$ cat config.mk
export PLATFORM = ihp-sg13g2
export DESIGN_NAME = sico_chan_arbiter
export DESIGN_NICKNAME = d
export VERILOG_FILES = /design/src/rtl/sico_chan_arbiter.sv
export SDC_FILE = /design/constraint.sdc
export NUM_CORES = 1
export LEC_CHECK = 0
export BUFFER_PORTS_ARGS = -buffer_cell sg13g2_buf_1
export CAP_MARGIN = 25
export CORE_ASPECT_RATIO = 1.2
export CORE_MARGIN = 20
export CORE_UTILIZATION = 48
export CTS_CLUSTER_SIZE = 6
export DETAILED_ROUTE_END_ITERATION = 8
export PLACE_DENSITY_LB_ADDON = 0.15
export SLEW_MARGIN = 20
export SYNTH_ARGS = -nofsm -noshare
export SYNTH_HDL_FRONTEND = slang
export SYNTH_SLANG_ARGS = --single-unit
$ cat constraint.sdc
create_clock -name clk_i -period 3.25 [get_ports clk_i]
set_input_delay 0.4875 -clock clk_i [delete_from_list [all_inputs] [get_ports clk_i]]
set_output_delay 0.4875 -clock clk_i [all_outputs]
set_load 0.005 [all_outputs]
$ cat src/rtl/sico_chan_arbiter.sv
// -----------------------------------------------------------------------------
// sico_chan_arbiter
//
// Shares the single outbound SiCo co-simulation channel between NUM_REQ
// packet-stream requesters. Ownership is granted round-robin, one whole
// packet at a time. Every packet on the channel is prefixed with a header
// word that carries the owner's index in bits [7:0]. The remaining header
// bits are zero.
//
// Parameters
//   NUM_REQ      number of requester ports (2..16)
//   DATA_W       stream data width in bits (>= 8)
//
// Ports
//   clk_i        clock from the SiCo control block
//   rst_i        synchronous, active-high reset
//   req_valid_i  per-requester beat valid
//   req_data_i   per-requester data, requester k at [k*DATA_W +: DATA_W]
//   req_last_i   per-requester end-of-packet marker
//   req_ready_o  per-requester beat accept (only the owner, only in payload)
//   out_valid_o  channel beat valid
//   out_data_o   channel data (header word or owner's payload)
//   out_last_o   channel end-of-packet
//   out_ready_i  channel accept
//   pause_i      blocks the start of new packets (no effect mid-packet)
//   grant_o      one-hot current owner, zero when idle
//   busy_o       a packet (header or payload) is in progress
//   pkt_count_o  packets completed since reset, wraps at 2^32
// -----------------------------------------------------------------------------
module sico_chan_arbiter #(
    parameter int NUM_REQ = 4,
    parameter int DATA_W  = 32
) (
    input  logic                      clk_i,
    input  logic                      rst_i,
    input  logic [NUM_REQ-1:0]        req_valid_i,
    input  logic [NUM_REQ*DATA_W-1:0] req_data_i,
    input  logic [NUM_REQ-1:0]        req_last_i,
    output logic [NUM_REQ-1:0]        req_ready_o,
    output logic                      out_valid_o,
    output logic [DATA_W-1:0]         out_data_o,
    output logic                      out_last_o,
    input  logic                      out_ready_i,
    input  logic                      pause_i,
    output logic [NUM_REQ-1:0]        grant_o,
    output logic                      busy_o,
    output logic [31:0]               pkt_count_o
);

    localparam int IDX_W = (NUM_REQ > 1) ? $clog2(NUM_REQ) : 1;

    typedef enum logic [1:0] {
        IDLE    = 2'd0,
        HEADER  = 2'd1,
        PAYLOAD = 2'd2
    } state_e;

    state_e             state_q,      state_d;
    logic [IDX_W-1:0]   owner_q,      owner_d;
    logic [IDX_W-1:0]   last_grant_q, last_grant_d;
    logic [NUM_REQ-1:0] grant_q,      grant_d;
    logic [31:0]        pkt_count_q,  pkt_count_d;

    // Unpacked view of the flat data bus so the owner can be selected by index.
    logic [DATA_W-1:0]  req_data_arr [NUM_REQ];

    logic [IDX_W-1:0]   cand_idx;
    logic [IDX_W-1:0]   pick_idx;
    logic               pick_found;

    logic               own_valid;
    logic               own_last;
    logic [DATA_W-1:0]  own_data;
    logic               pkt_done;

    always_comb begin
        for (int k = 0; k < NUM_REQ; k++) begin
            req_data_arr[k] = req_data_i[k*DATA_W +: DATA_W];
        end
    end

    // Round-robin search: first valid requester starting just above the last
    // owner, wrapping modulo NUM_REQ. The last owner itself is checked last.
    always_comb begin
        // NOTE: every variable written here gets a value before any branch,
        // otherwise paths that skip the assignment would infer latches.
        pick_found = 1'b0;
        pick_idx   = '0;
        cand_idx   = '0;
        for (int i = 1; i <= NUM_REQ; i++) begin
            cand_idx = IDX_W'((int'(last_grant_q) + i) % NUM_REQ);
            if (!pick_found && req_valid_i[cand_idx]) begin
                pick_found = 1'b1;
                pick_idx   = cand_idx;
            end
        end
    end

    assign own_valid = req_valid_i[owner_q];
    assign own_last  = req_last_i[owner_q];
    assign own_data  = req_data_arr[owner_q];

    // The closing beat of a packet: owner's last beat accepted by the channel.
    assign pkt_done  = (state_q == PAYLOAD) && own_valid && out_ready_i && own_last;

    // State register. Reset is synchronous and aborts any packet in flight.
    always_ff @(posedge clk_i) begin
        if (rst_i) begin
            // NOTE: registers are updated with non-blocking assignments so that
            // every flop samples the pre-edge values of the others.
            state_q      <= IDLE;
            owner_q      <= '0;
            last_grant_q <= IDX_W'(NUM_REQ - 1);
            grant_q      <= '0;
            pkt_count_q  <= '0;
        end else begin
            state_q      <= state_d;
            owner_q      <= owner_d;
            last_grant_q <= last_grant_d;
            grant_q      <= grant_d;
            pkt_count_q  <= pkt_count_d;
        end
    end

    // Next-state logic.
    always_comb begin
        state_d      = state_q;
        owner_d      = owner_q;
        last_grant_d = last_grant_q;
        grant_d      = grant_q;
        pkt_count_d  = pkt_count_q;

        unique case (state_q)
            IDLE: begin
                if (!pause_i && pick_found) begin
                    state_d           = HEADER;
                    owner_d           = pick_idx;
                    grant_d           = '0;
                    grant_d[pick_idx] = 1'b1;
                end
            end
            HEADER: begin
                if (out_ready_i) begin
                    state_d = PAYLOAD;
                end
            end
            PAYLOAD: begin
                // A stalled owner keeps the channel locked; there is no timeout.
                if (pkt_done) begin
                    state_d      = IDLE;
                    pkt_count_d  = pkt_count_q + 32'd1;
                    last_grant_d = owner_q;
                    grant_d      = '0;
                end
            end
            default: begin
                state_d = IDLE;
                grant_d = '0;
            end
        endcase
    end

    // Output logic. Payload is a zero-latency pass-through of the owner.
    always_comb begin
        out_valid_o = 1'b0;
        out_data_o  = '0;
        out_last_o  = 1'b0;
        req_ready_o = '0;

        unique case (state_q)
            IDLE: begin
            end
            HEADER: begin
                out_valid_o = 1'b1;
                out_data_o  = DATA_W'(owner_q);
            end
            PAYLOAD: begin
                out_valid_o = own_valid;
                out_data_o  = own_data;
                out_last_o  = own_last;
                req_ready_o = grant_q & {NUM_REQ{out_ready_i}};
            end
            default: begin
            end
        endcase
    end

    assign grant_o     = grant_q;
    assign busy_o      = (state_q != IDLE);
    assign pkt_count_o = pkt_count_q;

endmodule

# --- Word level (Yosys, flattened, before mapping) ---
# Index checks and enable logic that the tools add are counted.
totals:
  register_bits: 42
  output_inout_bits: 75
  word_cells: 80
op_classes:
  addsub: 5
  n_lt_le_gt_ge: 8
  eq_ne: 5
  muxes: 36
  bitwise_logic: 3
  reduce_logical: 18
ops:
  columns: ["cell", "count"]
  rows:
  - ["$bmux 32 s2", 1]
  - ["$mux 32", 2]
  - ["$pmux 32 s2", 1]
  - ["$add 32x1->32 const B", 1]
  - ["$lt 2x3->1 const B", 6]
  - ["$mux 2", 7]
  - ["$bmux 1 s2", 6]
  - ["$mux 1", 12]
  - ["$mux 4", 3]
  - ["$pmux 4 s3", 1]
  - ["$logic_and 1x1->1", 8]
  - ["$ne 2x2->1 const B", 3]
  - ["$pmux 2 s3", 1]
  - ["$reduce_and 3->1", 2]
  - ["$add 2x1->2 const B", 2]
  - ["$add 2x2->2 const B", 2]
  - ["$and 4x4->4", 1]
  - ["$logic_not 1->1", 4]
  - ["$reduce_and 2->1", 2]
  - ["$ge 3x3->1 const B", 1]
  - ["$not 2->3", 1]
  - ["$demux 1 s2", 1]
  - ["$eq 2x1->1 const B", 1]
  - ["$eq 2x2->1 const B", 1]
  - ["other kinds (5)", 5]

# --- Logic depth before layout (Yosys ltp) ---
# Gate-level depths: netlist (run 1).
depth:
  word_depth: 19
  ltp_mapped: 8
  mapped_depth_nobuf: 6

# --- Least setup slack after synthesis (run 1) ---
# No wires, ideal clock.
synth_path:
  path_kind: "input-to-reg"
  startpoint: "in req_valid_i[1]"
  endpoint: "reg pkt_count_q[31] (netlist: pkt_count_o[31])"
  setup_ps: 122
  arrival_time_ps: 1485
  setup_slack_ps: 1643
  stages: 8
  path_buffers: 3
  cell_sequence: "buf_2 > mux4_1 > and4_1 > buf_8 > nand3_1 > buf_4 > nor3_2 > mux2_1"
synth_via:
  elab_chain_len: 6
synth_lines:
  columns: ["item", "line", "source"]
  rows:
  - ["start, declared", "36", "input logic [NUM_REQ-1:0] req_valid_i,"]
  - ["$bmux 1 s2", "99", "assign own_valid = req_valid_i[owner_q];"]
  - ["$mux 1 (implied by the code)", "99", null]
  - ["$logic_and 1x1->1 (3 in a row)", "104", "assign pkt_done = (state_q == PAYLOAD) && own_valid && out_ready_i && own_last;"]
  - ["$reduce_and 2->1 (no line)", null, null]
  - ["end signal, assigned", "121", "pkt_count_q <= pkt_count_d;"]
  - ["end, declared", "62", "logic [31:0] pkt_count_q, pkt_count_d;"]
# No other way between the ends. The select of a mux whose other input is x is not followed.
# A chain may end at the register's enable or synchronous reset.

# --- Worst setup path in the final report (run 1) ---
layout_path:
  startpoint: "reg owner_q[0]"
  endpoint: "out out_data_o[26]"
layout_via:
  elab_chain_len: 5
layout_lines:
  columns: ["item", "line", "source"]
  rows:
  - ["start, declared", "59", "logic [IDX_W-1:0] owner_q, owner_d;"]
  - ["start signal, assigned", "118", "owner_q <= owner_d;"]
  - ["$not 2->3 (implied by the code)", "101", "assign own_data = req_data_arr[owner_q];"]
  - ["$bmux 32 s2", "101", null]
  - ["$mux 32 (implied by the code) (2 in a row)", "101", null]
  - ["$pmux 32 s2", "170", "unique case (state_q)"]
  - ["end, declared", "41", "output logic [DATA_W-1:0] out_data_o,"]
# No other way between the ends. The select of a mux whose other input is x is not followed.

==> impl_metrics.env, run 1 <==
export IMPL_critPathLaunchType="register"
export IMPL_power_w=0.00110
export IMPL_grt_overflow=0
export IMPL_postLayoutCoreUtil_pct=66.3
export IMPL_fin_ws_ns=0.913
export IMPL_holdBufCountCts=0
export IMPL_dp_slack_ns=1.08
export IMPL_clk_pin_slew_ns=0.05
export IMPL_clock_skew_ns=0.00590
export IMPL_synth_ff_type="dfrbpq_1"
export IMPL_final_hold_viol_count=0
export IMPL_drv_cap=0
export IMPL_vias_per_cell=5.58
export IMPL_die_y_um=162
export IMPL_start_util_pct=50.0
export IMPL_taps=0
export IMPL_cts_tree="built"
export IMPL_rsz0062_at_grt="no"
export IMPL_synth_top_cell_by_area="dfrbpq_1"
export IMPL_netlist_cell_type_count=33
export IMPL_fmax_ghz=0.428
export IMPL_placementRows=31
export IMPL_grt_pass1_vias=3366
export IMPL_p_leak_nw=284
export IMPL_peakVddDrop_v=0.00201
export IMPL_critPathCaptureType="output port"
export IMPL_insertion_delay_ns=0.23
export IMPL_routed_wl_um=17200
export IMPL_min_period_ns=2.34
export IMPL_track_usage_pct=9.94
export IMPL_cts_resized=0
export IMPL_synth_top_area_share_pct=34.7
export IMPL_syn_area_per_cell_um2=17.6
export IMPL_fin_crit_sh_pct=71.9
export IMPL_hpwlAfterDp_um=14900
export IMPL_initialDrtViolationCount=170
export IMPL_worstMarginPinSlew_ns=0.385
export IMPL_finalInstanceArea_mm2=0.00787
export IMPL_setup_viol_count_final=0
export IMPL_portBuffers=214
export IMPL_worstSetupPathType="register to output port"
export IMPL_firstDrtPassIters=4
export IMPL_final_layout_size_suffix_gt1_share_pct=1.80
export IMPL_gp_congestion=0.607
export IMPL_ys_seq_elements=42
export IMPL_area_growth_pct=32.8
export IMPL_root_buffer="buf_4"
export IMPL_die_area_mm2=0.0229
export IMPL_syn_area_mm2=0.00593
export IMPL_cts_buffers=9
export IMPL_worstPathArrival_ns=1.85
export IMPL_relSlewSlack_pct=84.6
export IMPL_core_area_mm2=0.0119
export IMPL_htree_levels=3
export IMPL_num_vias=3410
export IMPL_ys_warn_count=1
export IMPL_syn_instance_count=337
export IMPL_finalNetCount=747
export IMPL_dieWidth_um=141
export IMPL_cts_sinks=42
export IMPL_ios=215
export IMPL_crit_required_ns=2.76
export IMPL_grt_pass1_wl_um=25000
export IMPL_dpl_instance_area_mm2=0.00771
export IMPL_hold_path_class="register to register"
export IMPL_final_antenna_net_count=0
export IMPL_drv_slew=0
export IMPL_clockBufferDepth=2
export IMPL_status="finished clean"
export IMPL_power_density_mw_per_mm2=140
export IMPL_yosys_top_cells_area="dfrbpq_1 (35%), mux4_1 (22%), and2_1 (7.2%)"
export IMPL_fanout_violations=0
export IMPL_drc=0
export IMPL_wire_per_inst_um=28.2
export IMPL_antenna_found_initial=0
export IMPL_grt_max_degree=9
export IMPL_post_cts_setup_buffers=0
export IMPL_fin_setup_tns_ns=0
export IMPL_path_max_fanout=8
export IMPL_ys_seq_area_share_pct=34.7
export IMPL_diodes=0
## routing by layer
metal / wire (µm) / vias up / track usage, %
Metal1: - / 1787 / -
Metal4: 284 / 0 / 0
Metal2: 8310 / 1555 / 24.8
Metal5: 0 / - / 0
Metal3: 8630 / 68 / 15.9
## final timing paths
kind	startpoint	to	slack [ns]	depth (start not counted)
min reg2reg	grant_o[1]	grant_o[1]	0.31	2
max	owner_q[0]	out_data_o[26]	0.91	6
max reg2reg	owner_q[0]	pkt_count_o[22]	1.19	8
min	grant_o[1]	grant_o[1]	0.31	2
## flip-flops by register name (all words and copies together) (netlist names)
register      flops
state_q           2
pkt_count_o      32
owner_q           2
grant_o           4
last_grant_q      2
## worst max-delay path, stage by stage (launching register included)
cell and delay (ns):
dfrbpq_1 0.22, buf_1 0.23, buf_1 0.29, buf_1 0.38, mux4_1 0.32, and2_1 0.08
buf_1 0.08
## area by class of cell
type,count,area [µm²]
fillers,608,4000
repair buffers,243,1760
flip-flops and latches,42,2060
tie cells,42,305
multi-input cells,256,3510
inverters,13,70.8
clock buffers,9,131
clock inverters,6,32.7
## logic make-up after synthesis
group | synth area share [%]
muxes | 22.5
and+or+nand+nor | 24.6
xor gates and xnor gates | 5.14
DFF | 34.7
buffers and inverters | 5.94
other | 0.122
AOI/OAI and AO/OA | 7.00
## placed cells by master, fill, tap and decap left out, drive strengths merged, types with 4 or more instances in the layout
master  Yosys  layout
and2       47      47
a22oi       5       5
xnor2       4       4
dfrbpq     42      42
buf        25     252
o21ai      14      14
nor2b       7       7
tiehi       1      42
or3         8       8
mux4       34      34
nand4      14      14
nor2       26      26
a21oi      20      20
nand3      17      17
inv        13      19
nand2      17      17
and4        6       6
xor2       17      17
## synth_stat cells, types with 3 or more instances
library cell  count
a21o_1            3
a21oi_1          20
a22oi_1           5
and2_1           47
and4_1            6
buf_1            15
buf_2             4
buf_4             3
dfrbpq_1         42
inv_1            13
mux4_1           34
nand2_1          17
nand2b_1          3
nand3_1          17
nand4_1          14
nor2_1           26
nor2b_1           7
o21ai_1          14
or2_1             3
or3_1             8
xnor2_1           4
xor2_1           17
## metrics by stage
| stage | instances | hold slack, ns |
|---|---|---|
| detailed placement | 596 | 0.308 |
| floorplan | 378 | 0.290 |
| global placement | 596 | 0.297 |
| global route | 611 | 0.351 |
| finish | 611 | 0.313 |
| CTS | 611 | 0.321 |
## where the power goes
group	internal (W)	switching, W
Sequential	0.000700	0.00000353
Clock	0.000107	0.000121
Combinational	0.0000944	0.0000746
No activity file was read; power rests on OpenSTA's default activity.
==> run 2, diff against run 1 <==
- CORE_UTILIZATION: 48 -> 42
- clock period: 3.25 -> 2 ns (I/O delays scaled with it)
==> run 2 against run 1 <==
Compared with the run above:
- sequential power grew 62%
- clock skew fell by 0.0026 ns
- power increased by 62%
- critical path depth did not move
- sequential share of layout area decreased by 0.078 points
- clock power grew 60%
- combinational power increased by 63%
==> impl_metrics.env, run 2 (synthesis gave the netlist of run 1 again) <==
export IMPL_status="finished clean"
export IMPL_largest_reg_flops=32
export IMPL_grt_pass1_vias=3405
export IMPL_worstSetupEndpoint="out_data_o[1]"
export IMPL_routed_wl_um=17100
export IMPL_setup_viol_count_final=0
export IMPL_final_hold_viol_count=0
export IMPL_area_growth_pct=33.2
export IMPL_die_y_um=170
export IMPL_switchingPower_w=0.000320
export IMPL_taps=0
export IMPL_layout_commonest_cell="buf_1"
export IMPL_vias_per_cell=5.44
export IMPL_critPathCaptureType="output port"
export IMPL_final_antenna_net_count=0
export IMPL_drv_cap=0
export IMPL_wire_per_inst_um=27.9
export IMPL_root_buffer="buf_4"
export IMPL_drc=0
export IMPL_die_area_mm2=0.0253
export IMPL_rsz0062_at_grt="no"
export IMPL_worstMarginPinSlew_ns=0.335
export IMPL_cts_resized=0
export IMPL_holdBufCountCts=0
export IMPL_fillers=752
export IMPL_clockPowerShare_pct=20.6
export IMPL_regArea_mm2=0.00206
export IMPL_grt_max_degree=9
export IMPL_rrSetupSlack_ns=0.40
export IMPL_hpwlAfterDp_um=15100
export IMPL_gp_congestion=0.629
export IMPL_mostFrequentLayoutCells="buf_1 (245), and2_1 (47), dfrbpq_1 (42), tiehi (42), mux4_1 (34)"
export IMPL_r2r_start="owner_q[1]"
export IMPL_hold_path_class="register to register"
export IMPL_internal_power_w=0.00147
export IMPL_grt_pass1_wl_um=25000
export IMPL_cts_buffers=9
export IMPL_timing_hold_ws_ns=0.313
export IMPL_cts_tree="built"
export IMPL_path_max_fanout=7
export IMPL_rr_worst_depth=6
export IMPL_critPathLaunchType="register"
export IMPL_worstSetupPathType="register to output port"
export IMPL_clk_pin_slew_ns=0.04
export IMPL_fin_crit_sh_pct=92.6
export IMPL_seqPwrFrac_pct=64.1
export IMPL_ios=215
export IMPL_grt_overflow=0
export IMPL_track_usage_pct=8.93
export IMPL_dieWidth_um=148
export IMPL_r2r_end="pkt_count_o[22]"
export IMPL_cp_startpoint="owner_q[0]"
export IMPL_clockBufferDepth=2
export IMPL_power_density_mw_per_mm2=226
export IMPL_crit_required_ns=1.70
export IMPL_pwr_share_comb_pct=15.4
export IMPL_placementRows=33
export IMPL_fmax_ghz=0.540
export IMPL_fin_setup_tns_ns=0
export IMPL_insertion_delay_ns=0.23
export IMPL_cts_sinks=42
export IMPL_antenna_found_initial=0
export IMPL_core_area_mm2=0.0135
export IMPL_clock_skew_ns=0.00327
export IMPL_diodes=0
export IMPL_relSlewSlack_pct=86.6
export IMPL_htree_levels=3
export IMPL_worstPathArrival_ns=1.55
export IMPL_p_leak_nw=381
export IMPL_portBuffers=214
export IMPL_final_layout_size_suffix_gt1_share_pct=1.95
export IMPL_start_util_pct=44.0
export IMPL_peakVddDrop_v=0.00399
export IMPL_p_sw_share_pct=17.9
export IMPL_multiInputGateArea_mm2=0.00351
export IMPL_initialDrtViolationCount=139
export IMPL_post_cts_setup_buffers=0
export IMPL_firstDrtPassIters=4
export IMPL_min_period_ns=1.85
export IMPL_drv_slew=0
export IMPL_fanout_violations=0
export IMPL_num_vias=3343
export IMPL_finalNetCount=750
[run 2: cell count changes in the layout (fill, tap and decap cells not counted), sizes merged]
cell  before  now
buf      252  255
[run 2: layer usage]
| metal | wire [µm] | global-route usage (%) | vias up |
|---|---|---|---|
| Metal1 | - | - | 1788 |
| Metal2 | 7790 | 20.9 | 1504 |
| Metal3 | 9060 | 15.4 | 51 |
| Metal4 | 264 | 0 | 0 |
| Metal5 | 0 | 0 | - |
[run 2: worst min path at each step]
stage                     depth (start not counted)          to  startpoint
after detailed placement                          2  grant_o[2]  grant_o[2]
after floorplan                                   2  grant_o[0]  grant_o[0]
after global placement                            2  grant_o[1]  grant_o[1]
after CTS                                         2  grant_o[2]  grant_o[2]
after global routing                              2  grant_o[1]  grant_o[1]
final                                             2  grant_o[2]  grant_o[2]
[run 2: final cells by class]
type                            count  area share, %
Inverter                           13          0.896
Clock inverter                      6          0.414
Multi-Input combinational cell    256           44.5
Clock buffer                        9           1.65
Timing Repair Buffer              246           22.6
Tie cell                           42           3.86
Sequential cell                    42           26.1
[run 2: worst max-delay path, cell delays in order, from the launching register on]
cell      delay [ns]
dfrbpq_1        0.24
buf_1           0.27
buf_1           0.28
mux4_1          0.31
a22oi_1         0.10
inv_1           0.04
buf_1           0.08
[run 2: power by group through the flow]
stage	Combinational (W)	Clock (W)	Sequential, W
finish	0.000275	0.000367	0.00114
global route	0.000299	0.000414	0.00114
CTS	0.000273	0.000382	0.00114
detailed placement	0.000273	0	0.00116
global placement	0.000264	0	0.00116
floorplan	0.000170	0	0.00116
[run 2: through the flow]
stage / utilization (%) / power, W / std cells / instance area, µm² / setup WS (ns)
final: 58.6 / 0.00179 / 614 / 7900 / 0.149
after global routing: 58.6 / 0.00186 / 614 / 7900 / 0.0401
after CTS: 58.6 / 0.00180 / 614 / 7890 / 0.0641
after detailed placement: 57.4 / 0.00143 / 599 / 7730 / 0.262
after global placement: 57.4 / 0.00142 / 599 / 7730 / 0.329
after floorplan: - / 0.00133 / 378 / 6230 / 0.580
==> run 3, diff against run 2 <==
- CORE_ASPECT_RATIO: 1.2 -> 0.5
- CORE_MARGIN: 20 -> default
- clock period: 2 -> 1.63 ns (I/O delays scaled with it)
==> run 3 against run 2 <==
Compared with the run above:
- global-route usage is 0.83 points higher
- cell area is 2.0% higher
- clock skew hardly changed
- sequential cell count stayed put
- combinational power is 24% higher
- via count is 1.7% higher
- sequential share of layout area is 0.51 points lower
- count of clock-buffer cells in the layout stayed put
- die area is 4.3% lower
- largest cell class unchanged
==> impl_metrics.env, run 3 (synthesis gave the netlist of run 1 again) <==
export IMPL_status="finished clean"
export IMPL_htree_levels=3
export IMPL_cts_tree="built"
export IMPL_layout_commonest_cell="buf_1"
export IMPL_mostFrequentLayoutCells="buf_1 (246), and2_1 (47), dfrbpq_1 (42), tiehi (42), mux4_1 (34)"
export IMPL_fanout_violations=0
export IMPL_path_max_fanout=8
export IMPL_finalNetCount=758
export IMPL_r2r_start="owner_q[0]"
export IMPL_hpwlAfterDp_um=15600
export IMPL_max_stage_delay_ns=0.27
export IMPL_worstPathArrival_ns=1.27
export IMPL_die_y_um=119
export IMPL_rr_worst_depth=7
export IMPL_insertion_delay_ns=0.17
export IMPL_holdPathStages=2
export IMPL_crit_path_top_delay_cell="mux4_1"
export IMPL_portBuffers=214
export IMPL_relSlewSlack_pct=87.4
export IMPL_fin_setup_tns_ns=0
export IMPL_rrSetupSlack_ns=0.22
export IMPL_hold_start="rst_i"
export IMPL_cp_cell_sequence="buf_1 > buf_2 > mux4_1 > and2_1 > buf_1"
export IMPL_core_area_mm2=0.0133
export IMPL_final_cell_count_no_fill=622
export IMPL_min_period_ns=1.52
export IMPL_setup_viol_count_final=0
export IMPL_use_metal4_pct=0.230
export IMPL_gp_congestion=0.736
export IMPL_p_leak_nw=357
export IMPL_largest_reg_flops=32
export IMPL_rsz0062_at_grt="no"
export IMPL_worstMarginPinSlew_ns=0.315
export IMPL_dp_cells=607
export IMPL_final_layout_size_suffix_gt1_share_pct=3.05
export IMPL_track_usage_pct=9.76
export IMPL_peakVddDrop_v=0.00493
export IMPL_dieWidth_um=203
export IMPL_die_area_mm2=0.0242
export IMPL_cpMostUsedCell="buf_1"
export IMPL_drv_cap=0
export IMPL_cts_buffers=9
export IMPL_wl_metal3_um=9360
export IMPL_initialDrtViolationCount=131
export IMPL_wire_per_inst_um=28.6
export IMPL_drv_slew=0
export IMPL_clockBufferDepth=2
export IMPL_grt_max_degree=9
export IMPL_worstSetupPathType="register to output port"
export IMPL_final_hold_viol_count=0
export IMPL_clock_skew_ns=0.00320
export IMPL_busiest_layer="Metal2"
export IMPL_r2r_end="pkt_count_o[12]"
export IMPL_wl_metal4_um=228
export IMPL_grt_pass1_vias=3571
export IMPL_cts_sinks=42
export IMPL_holdBufCountCts=0
export IMPL_use_metal2_pct=21.6
export IMPL_routed_wl_um=17800
export IMPL_power_density_mw_per_mm2=304
export IMPL_power_w=0.00245
export IMPL_hold_path_class="primary input to register"
export IMPL_antenna_found_initial=0
export IMPL_start_util_pct=44.6
export IMPL_firstDrtPassIters=4
export IMPL_vias_per_cell=5.47
export IMPL_placementRows=21
export IMPL_fmax_ghz=0.659
export IMPL_final_antenna_net_count=0
export IMPL_grt_overflow=0
export IMPL_use_metal3_pct=17.6
export IMPL_num_vias=3401
export IMPL_crit_required_ns=1.39
export IMPL_taps=0
export IMPL_fillers=757
export IMPL_area_growth_pct=35.8
export IMPL_grt_pass1_wl_um=26600
export IMPL_critPathLaunchType="register"
export IMPL_drc=0
export IMPL_post_cts_setup_buffers=0
export IMPL_critPathCaptureType="output port"
export IMPL_worstHoldEndpoint="grant_o[2]"
export IMPL_root_buffer="buf_8"
export IMPL_ios=215
export IMPL_metal2Wirelength_um=8180
export IMPL_fin_crit_sh_pct=93.1
export IMPL_clk_pin_slew_ns=0.03
export IMPL_diodes=0
[run 3: area by class of cell]
cell class	count	area, µm²	area share, %
Clock buffer	9	212	2.64
Clock inverter	6	32.7	0.405
Inverter	13	70.8	0.879
Multi-Input combinational cell	256	3510	43.6
Sequential cell	42	2060	25.5
Tie cell	42	305	3.78
Timing Repair Buffer	254	1860	23.1
[run 3: layer usage]
| metal | up-vias | share of wire [%] |
|---|---|---|
| Metal5 | - | 0.14 |
| Metal2 | 1523 | 46 |
| Metal4 | 2 | 1.3 |
| Metal1 | 1811 | - |
| Metal3 | 65 | 53 |
[run 3: through the flow]
step / utilization (%) / area, µm² / hold WS, ns / worst slack (ns)
CTS: 60.5 / 8050 / 0.293 / 0.0493
detailed placement: 58.6 / 7800 / 0.304 / 0.132
global placement: 58.6 / 7800 / 0.297 / 0.160
finish: 60.6 / 8050 / 0.298 / 0.113
global route: 60.6 / 8050 / 0.298 / 0.0184
floorplan: - / 6230 / 0.290 / 0.266
[run 3: what timing repair did]
action                     4_1_cts  5_1_grt
cloned                           0        0
setup endpoints to repair       16        4
pin swaps                        0        0
resized for setup                2        4
[run 3: how the worst max path moves through the flow]
stage | end | cells past startpoint | startpoint | slack (ns)
CTS | out_data_o[0] | 6 | owner_q[1] | 0.05
detailed placement | out_data_o[24] | 5 | owner_q[0] | 0.13
global placement | pkt_count_o[22] | 8 | req_valid_i[2] | 0.16
finish | out_data_o[25] | 5 | owner_q[0] | 0.11
global route | out_data_o[25] | 6 | state_q[1] | 0.02
floorplan | pkt_count_o[31] | 8 | req_valid_i[1] | 0.27
[run 3: worst max-delay path, delay by kind of cell, from the launching register on]
family                 cells  cell delay [ns]
AND/OR/NAND/NOR            1             0.09
flip-flops                 1             0.23
multiplexers               1             0.27
buffers and inverters      3             0.50
[run 3: power by group]
part           switching, W  internal, W
Clock              0.000280     0.000417
Sequential       0.00000685      0.00140
Combinational      0.000150     0.000192
